**src/rtl/mem_arbiter.sv**
```systemverilog
// Two-port (CPU / debug) arbiter onto a single synchronous RAM port.
// One transaction at a time; round-robin on contention, debug can fence the CPU off.
module mem_arbiter #(
   parameter int ADDR_W = 11,
   parameter int DATA_W = 4,
   parameter int RD_LAT = 1   // legal 1..3
) (
   input  logic              clk,
   input  logic              rst,

   input  logic              cpu_req,
   input  logic              cpu_we,
   input  logic [ADDR_W-1:0] cpu_addr,
   input  logic [DATA_W-1:0] cpu_wdata,
   output logic              cpu_gnt,
   output logic              cpu_rvalid,
   output logic [DATA_W-1:0] cpu_rdata,

   input  logic              dbg_req,
   input  logic              dbg_we,
   input  logic [ADDR_W-1:0] dbg_addr,
   input  logic [DATA_W-1:0] dbg_wdata,
   output logic              dbg_gnt,
   output logic              dbg_rvalid,
   output logic [DATA_W-1:0] dbg_rdata,

   input  logic              dbg_halt,
   output logic              halt_ack,

   output logic              mem_en,
   output logic              mem_we,
   output logic [ADDR_W-1:0] mem_addr,
   output logic [DATA_W-1:0] mem_wdata,
   input  logic [DATA_W-1:0] mem_rdata
);

   typedef enum logic [1:0] {IDLE, ACCESS, WAIT, DONE} state_t;

   localparam logic [1:0] CNT_LAST = 2'(RD_LAT - 1);

   state_t     state;
   logic       owner;      // 1 = debug owns the current transaction
   logic       last_dbg;   // 1 = debug won the previous arbitration
   logic       cur_we;
   logic [1:0] cnt;

   logic cpu_elig, dbg_elig, any_elig, pick_dbg, cpu_busy_nxt;

   always_comb begin
      cpu_elig = cpu_req & ~dbg_halt;
      dbg_elig = dbg_req;
      any_elig = cpu_elig | dbg_elig;
      pick_dbg = dbg_elig & (~cpu_elig | ~last_dbg);
   end

   // Whether a CPU transaction will occupy the bus in the next cycle; feeds halt_ack.
   always_comb begin
      cpu_busy_nxt = 1'b0;
      case (state)
         IDLE:    cpu_busy_nxt = any_elig & ~pick_dbg;
         ACCESS:  cpu_busy_nxt = ~cur_we & ~owner;
         WAIT:    cpu_busy_nxt = ~owner;
         DONE:    cpu_busy_nxt = 1'b0;
         default: cpu_busy_nxt = 1'b0;
      endcase
   end

   always_ff @(posedge clk) begin
      if (rst) begin
         state      <= IDLE;
         owner      <= 1'b0;
         last_dbg   <= 1'b1;
         cur_we     <= 1'b0;
         cnt        <= '0;
         mem_en     <= 1'b0;
         mem_we     <= 1'b0;
         mem_addr   <= '0;
         mem_wdata  <= '0;
         cpu_gnt    <= 1'b0;
         dbg_gnt    <= 1'b0;
         cpu_rvalid <= 1'b0;
         dbg_rvalid <= 1'b0;
         cpu_rdata  <= '0;
         dbg_rdata  <= '0;
         halt_ack   <= 1'b0;
      end else begin
         mem_en     <= 1'b0;
         mem_we     <= 1'b0;
         cpu_gnt    <= 1'b0;
         dbg_gnt    <= 1'b0;
         cpu_rvalid <= 1'b0;
         dbg_rvalid <= 1'b0;
         halt_ack   <= dbg_halt & ~cpu_busy_nxt;

         case (state)
            IDLE: begin
               if (any_elig) begin
                  // mem_addr/mem_wdata double as the captured request.
                  owner     <= pick_dbg;
                  last_dbg  <= pick_dbg;
                  cur_we    <= pick_dbg ? dbg_we    : cpu_we;
                  mem_we    <= pick_dbg ? dbg_we    : cpu_we;
                  mem_addr  <= pick_dbg ? dbg_addr  : cpu_addr;
                  mem_wdata <= pick_dbg ? dbg_wdata : cpu_wdata;
                  mem_en    <= 1'b1;
                  cpu_gnt   <= ~pick_dbg;
                  dbg_gnt   <= pick_dbg;
                  state     <= ACCESS;
               end
            end
            ACCESS: begin
               cnt   <= '0;
               state <= cur_we ? IDLE : WAIT;
            end
            WAIT: begin
               if (cnt == CNT_LAST) begin
                  if (owner) begin
                     dbg_rdata  <= mem_rdata;
                     dbg_rvalid <= 1'b1;
                  end else begin
                     cpu_rdata  <= mem_rdata;
                     cpu_rvalid <= 1'b1;
                  end
                  cnt   <= '0;
                  state <= DONE;
               end else begin
                  cnt <= cnt + 2'd1;
               end
            end
            DONE:    state <= IDLE;
            default: state <= IDLE;
         endcase
      end
   end

endmodule
```
**config.mk**
```make
export PLATFORM = asap7
export DESIGN_NAME = mem_arbiter
export DESIGN_NICKNAME = d
export VERILOG_FILES = /design/src/rtl/mem_arbiter.sv
export SDC_FILE = /design/constraint.sdc
export NUM_CORES = 1
export LEC_CHECK = 0
export BUFFER_PORTS_ARGS = -buffer_cell BUFx2_ASAP7_75t_R
export CORE_UTILIZATION = 50
export CORNER = BC
export CTS_CLUSTER_SIZE = 10
export DETAILED_ROUTE_END_ITERATION = 10
export HOLD_SLACK_MARGIN = 10.0
export PLACE_DENSITY_LB_ADDON = 0.05
export SLEW_MARGIN = 10
export SYNTH_ARGS = -nofsm -noshare
export SYNTH_HDL_FRONTEND = slang
export SYNTH_SLANG_ARGS = --single-unit
```
**constraint.sdc**
```tcl
# times in ps, capacitances in fF
create_clock -name clk -period 182 [get_ports clk]
set_input_delay 0 -clock clk [delete_from_list [all_inputs] [get_ports clk]]
set_output_delay 0 -clock clk [all_outputs]
set_load 2 [all_outputs]
```
Word-level counts from Yosys, hierarchy flattened:

Index checks and enable logic that the tools add are counted.

* add/sub/neg operators: 1
* $mul: 0
* divide/modulo/power cells: 0
* $lt $le $gt $ge: 0
* eq/ne operators: 5
* shift operators: 0
* mux-type cells: 13
* bitwise logic cells: 18
* reduce and logical (&&, ||, !) cells: 10

Operators by type and width (number)
* $mux W11: 1
* $not A1 Y1: 11
* $mux W2: 4
* $pmux W2 S4: 1
* $reduce_and A3 Y1: 2
* $reduce_or A3 Y1: 2
* $and A1 B1 Y1: 5
* $eq A2 B2 Y1 const B: 2
* $logic_not A2 Y1: 2
* $mux W1: 4
* $mux W4: 1
* $ne A2 B2 Y1 const B: 2
* $pmux W1 S4: 1
* $pmux W2 S2: 1
* $reduce_and A2 Y1: 2
* $add A2 B1 Y2 const B: 1
* $eq A2 B1 Y1 const B: 1
* $or A1 B1 Y1: 2
* $reduce_bool A2 Y1: 1
* $reduce_or A2 Y1: 1

* register bits: 37
* latch bits: 0
* RAM bits: 0
* ROM bits: 0
* bits of input ports: 41
* memories kept: 0

Depth between registers and ports, before layout:

Gate-level depths: netlist (run 1).

* word-level depth: 10
* mapped depth: 5
* gate-level depth less buffers: 4

Least setup slack after synthesis (run 1):

Ideal clock, no wire load.

* path kind: flip-flop to flip-flop
* start point: reg state[0]
* end point: reg cpu_rdata[0]
* library setup time: 15.2 ps
* arrival time: 139.9 ps
* slack: 26.9 ps
* stages on the path, launching flop included: 6
* buffers on the path: 1
* clock period less this slack: 155.1 ps
* cell sequence: DFFHQNx1 > INVx1 > OR4x1 > BUFx3 > NAND2x1 > OA211x2

* word-level cells in the longest chain between the ends: 2

RTL lines
* start: declaration: RTL line 41 `state_t state;`
* start signal: assignment: RTL line 113 `state <= cur_we ? IDLE : WAIT;`
* $eq A2 B2 Y1: RTL line 95 `case (state)`
* $reduce_and A3 Y1 (no line)
* end signal: assignment: RTL line 121 `cpu_rdata <= mem_rdata;`
* end: declaration: RTL line 17 `output logic [DATA_W-1:0] cpu_rdata,`

Every way passes these cells.
A chain may end at the register's enable or synchronous reset.

Worst setup path after layout (run 1):

* start point: reg state[1]
* end point: reg mem_addr[9]

* word-level cells in the longest chain between the ends: 2

RTL lines
* $logic_not A2 Y1: RTL line 95
* $reduce_and A2 Y1 (no line)
* end signal: assignment: RTL line 103 `mem_addr <= pick_dbg ? dbg_addr : cpu_addr;`
* end: declaration: RTL line 32 `output logic [ADDR_W-1:0] mem_addr,`

Every way passes these cells.

==> results by group, run 1 <==
Min path
  – Hold Path End: cur_we
  – Min-Delay Path Class: input pin to register
  – Hold Path Cell Cnt: 5
  – Hold path start: dbg_we

STA
  – Setup Viol. Count Final: 0
  – Final Hold Fails: 0
  – Setup TNS Final: 0 ps
  – RSZ-0062 raised after global routing: false
  – Slew Viols, Final: 0
  – Final period util: 0.9769
  – Pin slew with the least headroom to its limit: 80.90 ps
  – Peak Freq: approximately 5.6 GHz
  – Final Skew: 3.222 ps
  – Min Tclk post-route: 177.8 ps
  – Slew HR: 0.7472

Power
  – Combinational fraction of design power: 0.291
  – Clock Power Share: 0.241
  – Leak pwr: 21.82 nW
  – Seq pwr share: 0.467
  – P_sw: between 200 and 250 uW
  – Pwr dens: 20740 nW/um^2
  – Switching part of the total power: 0.2817
  – Max rail drop VDD: approximately 0.0058 V
  – Internal power: 561.0 uW

Worst setup path
  – CP Capture Type: register
  – RR Startpoint: state[1]
  – Worst setup SP type: register
  – Cells on worst reg2reg path: 4
  – Reg2Reg Setup Slack: around 4.2 ps
  – Crit path required time: ~210 ps
  – Worst Path Arrival: between 200 and 250 ps
  – WS Path Type: register to register
  – Critical R2R Capture: mem_addr[9]
  – CP Max Fanout: 18

Synth
  – Syn avg cell area: 0.1304 um^2
  – Most numerous cell in the Yosys netlist: INVx1
  – Share of the synthesized area in the top cell type: 0.4447
  – Post-synth top area cell: DFFHQNx1
  – Synthesized flop and latch total: 37
  – Post-synth cell types: 25
  – Synthesized area: about 24 um^2
  – Synth area leaders: DFFHQNx1 44%, AO22x1 17%, INVx1 7.2%
  – Ys async rst share: 0
  – Gate count of the mapped netlist: 186
  – Mapped Nets: 227
  – Main synth FF type: DFFHQNx1
  – Sequential fraction of the synthesis area: 0.4447
  – Ys Warns: 1
  – Post-synth top cells: 40 x INVx1, 37 x DFFHQNx1, 31 x AO22x1

Die
  – Core footprint: 46.66 um^2
  – Top-Level Pins: 71
  – Die span in y: 8.965 um
  – Die area: around 80 um^2
  – Die Width: 8.965 um
  – Initial Util: 0.5200
  – FP Rows: 25

Outcome
  – Status: finished, final reports clean

Placed design
  – Post-DP Area: 30.14 um^2
  – Port bufs: 70
  – GP Congestion: ~0.5
  – Placed cell count: 299
  – Post-DP HPWL: 351.1 um

Clock tree
  – PostCTS Resize Cnt: 0
  – CTS tree: done
  – Clock Tree Buf Depth: 2
  – Post-CTS Setup Inserts: 0
  – CTS clk-pin slew, worst paths: 26 ps
  – TritonCTS sink count: 37
  – Cts bufs inserted: 5
  – CTS H-tree lvls: 2
  – Worst-skew pair later-pin latency: 39 ps
  – Hold buffers post-CTS: 93
  – Root Driver: BUFx2

Cells and area
  – Fillcell total: 239
  – N_diodes: 0
  – Final std cells w/o fill: 400
  – Fin area: 37.66 um^2
  – Layout Nets: 390
  – Area Growth Syn to Fin: 55.23%
  – Proportion of layout cells with a drive suffix above 1: 0.6086

Run
  – MaxCap Viol Count: 0

Detailed routing
  – Drt total wl: 562 um
  – DR vias/cell: 5.628
  – # DRC: 0
  – 1st-iter DRT viols: 15
  – M3 routed wirelength: 295 um
  – Routed via count: 2251
  – Detail Route Antenna Nets: 0
  – DRT Pass-1 Iters: 2
  – M2 Routed Length: 179 um
  – WL M4: 63 um
  – Wirelength per Cell: 1.405 um

Global routing
  – Gr usage total: 0.09337
  – GRT Residual Overflow: 0
  – Vias in the first global route: about 2200
  – Pin count of the biggest net entering global routing: 23
  – First-pass GRT wire length: 932 um
routing by layer:
layer  share of wire  GRT usage  vias to the layer above
M7                 0          0                        -
M6                 0          0                        0
M5             0.041    0.03297                        0
M4              0.11    0.05404                       40
M3              0.52     0.2086                      126
M2              0.32     0.1570                     1143
M1                 -          -                      942
cells by family after synthesis:
group / synth area share
DFF: 0.4447
buffers and inverters: 0.1184
AOI/OAI and AO/OA: 0.2674
and+or+nand+nor: 0.1695
cell type report:
class                   instances  area [um^2]  area share
repair buffers                168        12.32      0.3271
flip-flops and latches         37        10.79      0.2865
multi-input cells              97        10.60      0.2815
inverters                      40        1.750     0.04646
well taps                      50        1.458     0.03871
clock buffers                   6       0.5978     0.01587
clock inverters                 2       0.1458    0.003871
placed cells by master, fill, tap and decap left out:
master    instances
AOI21x1           2
AO21x1            2
DFFHQNx1         37
INVx3             2
AO32x1            1
AND2x2           19
BUFx3             5
AO22x1           31
BUFx2           168
OR4x1             2
INVx1            40
AO22x2            1
OR3x2             1
AOI22x1           1
OR2x2             1
AO31x2            1
NOR2x1            6
NAND2x1           9
OA211x2          10
OA21x2            1
BUFx12            1
AND3x2            1
AO21x2            1
OR3x1             4
AND4x2            1
AND3x1            2
critical path: stages, from the launching register on:
cell and delay [ps]:
DFFHQNx1 62, AND2x2 25, AOI21x1 36, AO22x1 30, BUFx2 14
per-stage QoR:
stage	power, mW	setup slack, ps	hold WS, ps	utilization
detailed placement	0.5458	20.77	16.21	0.6459
floorplan	0.4964	26.89	10.75	-
global placement	0.5449	22.06	16.59	0.6459
finish	0.7810	4.201	12.11	0.8072
CTS	0.7797	9.802	10.34	0.8072
global route	0.8043	1.063	10.96	0.8072
state kept, by name, summed over array words and instances (netlist names):
register / count
cnt: 2
cpu_gnt: 1
cpu_rdata: 4
cpu_rvalid: 1
cur_we: 1
dbg_gnt: 1
dbg_rdata: 4
dbg_rvalid: 1
halt_ack: 1
last_dbg: 1
mem_addr: 11
mem_en: 1
mem_wdata: 4
mem_we: 1
owner: 1
state: 2
power by group through the flow:
stage,Clock [mW],Combinational [mW],Sequential [mW]
after global placement,0,0.168,0.377
after global routing,0.201,0.237,0.367
final,0.188,0.228,0.365
after CTS,0.190,0.225,0.365
after detailed placement,0,0.169,0.377
after floorplan,0,0.122,0.374
how the worst max path moves through the flow:
stage	startpoint	endpoint	slack, ps
3_3_place_gp	state[1]	dbg_rdata[0]	22
6_report	state[1]	mem_addr[9]	4
3_5_place_dp	state[1]	mem_addr[7]	21
5_1_grt	state[1]	mem_addr[9]	1
2_1_floorplan	state[0]	cpu_rdata[0]	27
4_1_cts	state[1]	mem_addr[1]	10
(Power assumes the default switching activity.)
==> run 2: changes to the inputs <==
--- a/config.mk
+++ b/config.mk
@@ -8,2 +8,3 @@
 export BUFFER_PORTS_ARGS = -buffer_cell BUFx2_ASAP7_75t_R
+export CORE_ASPECT_RATIO = 1.25
 export CORE_UTILIZATION = 50
==> constraint.sdc (replaced) <==
# times in ps, capacitances in fF
create_clock -name clk -period 182 [get_ports clk]
set_input_delay 18.2 -clock clk [delete_from_list [all_inputs] [get_ports clk]]
set_output_delay 18.2 -clock clk [all_outputs]
set_load 2 [all_outputs]
==> results by group, run 2 (same netlist as run 1, synthesis figures left out) <==
Outcome
  – Status: finished, final reports clean

STA
  – Final worst setup slack: 25.18 ps (+20.98 ps)
  – Final Skew: 3.014 ps (-0.2087 ps)
  – Min Tclk post-route: 156.8 ps (-20.98 ps)
  – Slew HR: 0.7600 (+0.01276)
  – Final Hold Fails: 0 (unchanged)
  – RSZ-0062 raised after global routing: false
  – Setup TNS Final: 0 ps (unchanged)
  – Slew Viols, Final: 0 (unchanged)
  – Peak Freq: 6.377 GHz (+13%)
  – Final period util: 0.8616 (-0.1153)
  – Pin slew with the least headroom to its limit: 76.82 ps (-4.083 ps)
  – Worst hold margin: 15.18 ps (+3.070 ps)
  – Setup Viol. Count Final: 0 (unchanged)

Cells and area
  – Most frequent cells in the layout: 105 x BUFx2, 40 x INVx1, 37 x DFFHQNx1
  – Layout Nets: 327 (-16%)
  – Fillcell total: 249 (+4.2%)
  – Most common cell after layout, fill and taps aside: BUFx2
  – Max reg flops: 11 (unchanged)
  – Final Core Density: 0.7162 (-0.09102)
  – N_diodes: 0 (unchanged)
  – Proportion of layout cells with a drive suffix above 1: 0.5226 (-0.08592)
  – Area of the multi-input gates: 10.60 um^2 (unchanged)
  – Largest Register: mem_addr
  – Reg area: 10.79 um^2 (unchanged)
  – Area Growth Syn to Fin: 37.38%

Die
  – Initial Util: 0.5213 (+0.001307)
  – Die Width: 8.230 um (-8.2%)
  – FP Rows: 28 (+12%)
  – Die area: 80.56 um^2 (+0.23%)
  – Core footprint: 46.54 um^2 (-0.25%)
  – Top-Level Pins: 71 (unchanged)
  – Die span in y: 9.788 um (+9.2%)

Power
  – Max rail drop VDD: 0.004979 V (-14%)
  – Leak pwr: 18.92 nW (-13%)
  – P_sw: 200.7 uW (-8.8%)
  – Power Total: 748.7 uW (-4.1%)
  – Internal power: 548.0 uW (-2.3%)
  – Clock Power Share: 0.269 (+0.028)
  – Switching part of the total power: 0.2681 (-0.01360)
  – Seq pwr share: 0.483 (+0.016)
  – Combinational fraction of design power: 0.248 (-0.043)
  – Pwr dens: 22460 nW/um^2 (+8.3%)

Placed design
  – DP Worst Slack: 23.93 ps (+3.162 ps)
  – GP Congestion: 0.5114 (-0.18%)
  – Post-DP HPWL: 361 um (+2.8%)
  – Port bufs: 70 (unchanged)

Detailed routing
  – Drt total wl: 500 um (-11%)
  – DR vias/cell: 5.574 (-0.94%)
  – Wirelength per Cell: 1.458 um (+3.8%)
  – Detail Route Antenna Nets: 0 (unchanged)
  – Routed via count: 1912 (-15%)
  – 1st-iter DRT viols: 15 (unchanged)
  – # DRC: 0 (unchanged)
  – DRT Pass-1 Iters: 3 (+1)

Worst setup path
  – CP Capture Type: register
  – Crit path launch: cnt[1]
  – Cell mode on critical path: NAND2x1
  – Max stage delay on crit path: 50 ps (-12 ps)
  – Worst Path Arrival: 188 ps (-22 ps)
  – Worst setup SP type: register
  – Critical path's top delay family: simple AND/OR/NAND/NOR gates
  – Reg2Reg Setup Slack: 25 ps (+21 ps)
  – RR Startpoint: cnt[1]
  – WS Path Type: register to register
  – Cells on worst reg2reg path: 4 (unchanged)
  – Critical R2R Capture: cpu_rdata[1]
  – Crit path required time: 213 ps (about the same)
  – Slowest cell on crit path: OR4x1
  – Crit path cell chain: NAND2x1, OR4x1, NAND2x1, OA211x2
  – Crit path buf inv count: 0 (-1)
  – CP Max Fanout: 9 (-9)

Min path
  – Hold Path Cell Cnt: 4 (-1)
  – Min-Delay Path Class: input pin to register
  – Hold Path End: mem_addr[5]
  – Hold path start: dbg_addr[5]

Clock tree
  – Cts bufs inserted: 5 (unchanged)
  – Post-CTS Setup Inserts: 0 (unchanged)
  – TritonCTS sink count: 37 (unchanged)
  – Worst-skew pair later-pin latency: 38 ps (about the same)
  – CTS clk-pin slew, worst paths: 25 ps (about the same)
  – Clock Tree Buf Depth: 2 (unchanged)
  – Root Driver: BUFx2
  – PostCTS Resize Cnt: 0 (unchanged)
  – CTS H-tree lvls: 2 (unchanged)
  – Hold buffers post-CTS: 27 (-71%)
  – CTS tree: done

Global routing
  – Pin count of the biggest net entering global routing: 23 (unchanged)
  – Vias in the first global route: 1963 (-12%)
  – First-pass GRT wire length: 823 um (-12%)
  – Gr usage total: 0.08081 (-0.01256)
  – GRT Residual Overflow: 0 (unchanged)

Run
  – MaxCap Viol Count: 0 (unchanged)
-- run 2: power by group through the flow --
stage	Sequential, mW	Clock [mW]	Combinational (mW)
finish	0.362	0.201	0.185
global route	0.364	0.212	0.195
CTS	0.362	0.204	0.185
detailed placement	0.374	0	0.171
global placement	0.374	0	0.170
floorplan	0.374	0	0.122
-- run 2: worst max-delay path by stage --
stage / to / slack [ps] / cells after the start
floorplan: cpu_rdata[0] / 27 / 5
global placement: dbg_rdata[0] / 26 / 4
detailed placement: cpu_rdata[2] / 24 / 4
CTS: cpu_rdata[2] / 26 / 4
global route: dbg_rdata[1] / 19 / 4
finish: cpu_rdata[1] / 25 / 4
-- run 2: final cells by class --
| type | instances | share of cell area |
|---|---|---|
| flip-flops and latches | 37 | 0.3237 |
| clock buffers | 8 | 0.02493 |
| multi-input cells | 97 | 0.3180 |
| well taps | 56 | 0.04899 |
| inverters | 40 | 0.05249 |
| repair buffers | 105 | 0.2318 |
-- run 2: stage by stage --
stage               instance area, um^2  std cells
global placement                  30.31        305
floorplan                         24.26        186
finish                            33.33        343
global route                      33.33        343
detailed placement                30.31        305
CTS                               33.11        340
-- run 2: worst min-delay path, delay by kind of cell --
kind | cells | cell delay [ps]
buffers and inverters | 1 | 10
AO/OA/AOI/OAI | 2 | 26
AND/OR/NAND/NOR | 1 | 12
-- run 2: per-layer routing --
metal	track usage	wire (um)	vias to the layer above
M4	0.04816	51	48
M7	0	0	-
M6	0	0	0
M1	-	-	816
M2	0.1378	165	934
M5	0.05037	40	2
M3	0.1615	241	112
==> run 3: changes to the inputs <==
Settings changed: REMOVE_ABC_BUFFERS set to 1.
==> results by group, run 3 (same netlist as run 1, synthesis figures left out) <==
Global routing
  – Gr usage total: 0.07772 (-0.003090)
  – Pin count of the biggest net entering global routing: 23 (unchanged)
  – First-pass GRT wire length: 799 um (-2.9%)
  – Vias in the first global route: 1927 (-1.8%)
  – GRT Residual Overflow: 0 (unchanged)

STA
  – Peak Freq: 6.153 GHz (-3.5%)
  – Worst hold margin: 11.44 ps (-3.738 ps)
  – Final Hold Fails: 0 (unchanged)
  – Final period util: 0.8929 (+0.03129)
  – Setup Viol. Count Final: 0 (unchanged)
  – Slew HR: 0.7595 (about the same)
  – Min Tclk post-route: 162.5 ps (+5.695 ps)
  – RSZ-0062 raised after global routing: false
  – Setup TNS Final: 0 ps (unchanged)
  – Final worst setup slack: 19.49 ps (-5.695 ps)
  – Pin slew with the least headroom to its limit: 76.95 ps (+0.1316 ps)
  – Final Skew: 3.614 ps (+0.6008 ps)
  – Slew Viols, Final: 0 (unchanged)

Detailed routing
  – DRT Pass-1 Iters: 3 (unchanged)
  – Drt total wl: 478 um (-4.4%)
  – Routed via count: 1910 (-0.10%)
  – DR vias/cell: 5.651 (+1.4%)
  – 1st-iter DRT viols: 19 (+4)
  – # DRC: 0 (unchanged)
  – Detail Route Antenna Nets: 0 (unchanged)
  – Wirelength per Cell: 1.414 um (-3.0%)

Clock tree
  – TritonCTS sink count: 37 (unchanged)
  – CTS tree: done
  – Cts bufs inserted: 5 (unchanged)
  – Post-CTS Setup Inserts: 0 (unchanged)
  – Clock Tree Buf Depth: 2 (unchanged)
  – CTS clk-pin slew, worst paths: 25 ps (about the same)
  – Worst-skew pair later-pin latency: 38 ps (about the same)
  – CTS H-tree lvls: 2 (unchanged)
  – Root Driver: BUFx2

Worst setup path
  – Worst Path Arrival: 193 ps (+6 ps)
  – CP Capture Type: register
  – Worst setup SP type: register
  – WS Path Type: register to register
  – Crit path required time: 213 ps (about the same)
  – CP Max Fanout: 18 (+9)

Die
  – FP Rows: 28 (unchanged)
  – Core footprint: 46.54 um^2 (unchanged)
  – Top-Level Pins: 71 (unchanged)
  – Die Width: 8.230 um (unchanged)
  – Die area: 80.56 um^2 (unchanged)
  – Die span in y: 9.788 um (unchanged)
  – Initial Util: 0.5213 (unchanged)

Placed design
  – Post-DP HPWL: 338.9 um (-6.1%)
  – GP Congestion: 0.5148 (+0.66%)
  – Port bufs: 70 (unchanged)
  – DP Worst Slack: 20.02 ps (-3.910 ps)

Cells and area
  – Layout Nets: 322 (-1.5%)
  – Area Growth Syn to Fin: 34.98%
  – Area of the multi-input gates: 10.60 um^2 (unchanged)
  – Most common cell after layout, fill and taps aside: BUFx2
  – Reg area: 10.79 um^2 (unchanged)
  – Proportion of layout cells with a drive suffix above 1: 0.5142 (-0.008464)
  – N_diodes: 0 (unchanged)
  – Fillcell total: 273 (+9.6%)
  – Max reg flops: 11 (unchanged)
  – Most frequent cells in the layout: 102 x BUFx2, 40 x INVx1, 37 x DFFHQNx1
  – Largest Register: mem_addr

Power
  – Leak pwr: 18.37 nW (-2.9%)
  – Power Total: 706.2 uW (-5.7%)
  – Max rail drop VDD: 0.005058 V (+1.6%)
  – Pwr dens: 21560 nW/um^2 (-4.0%)

Min path
  – Min-Delay Path Class: input pin to register

Run
  – MaxCap Viol Count: 0 (unchanged)

Outcome
  – Status: finished, final reports clean
run 3: layout make-up:
type,instances,share of cell area
clock buffer,7,0.01692
sequential,37,0.3295
timing repair buffer,100,0.2244
inverter,40,0.05343
clock inverter,1,0.002226
multi-input combinational,97,0.3237
tap,56,0.04987
run 3: what timing repair did:
item	CTS	global route
gates resized for setup	0	0
hold endpoints to repair	30	3
hold buffers	23	3
run 3: path summary, 6_finish.rpt:
kind / start / end / slack (ps) / depth (start not counted)
setup / recovery: state[1] / mem_addr[4] / 19 / 3
hold / removal: mem_rdata[0] / dbg_rdata[0] / 11 / 3
setup reg to reg: state[1] / mem_addr[4] / 19 / 3
hold reg to reg: last_dbg / last_dbg / 41 / 1
run 3: worst max-delay path, cell delays in order (launching register included):
cell,delay (ps)
DFFHQNx1,61
AND2x2,25
AOI21x1,36
AO22x1,30
run 3: power breakdown:
part / internal, mW / total (mW) / switching (mW)
registers: 0.349 / 0.365 / 0.0162
clock network: 0.0602 / 0.163 / 0.103
logic: 0.0960 / 0.178 / 0.0820
total: 0.505 / 0.706 / 0.201
run 3: per-stage QoR:
step	util	instance area (um^2)	cells
floorplan	-	23.14	174
global placement	0.6494	30.22	304
detailed placement	0.6494	30.22	304
CTS	0.6989	32.53	335
global route	0.7036	32.75	338
finish	0.7036	32.75	338
run 3: metal layers:
layer	routed length [um]	track usage
M2	163	0.1402
M5	32	0.04092
M4	54	0.04713
M6	0	0
M7	0	0
M3	228	0.1542
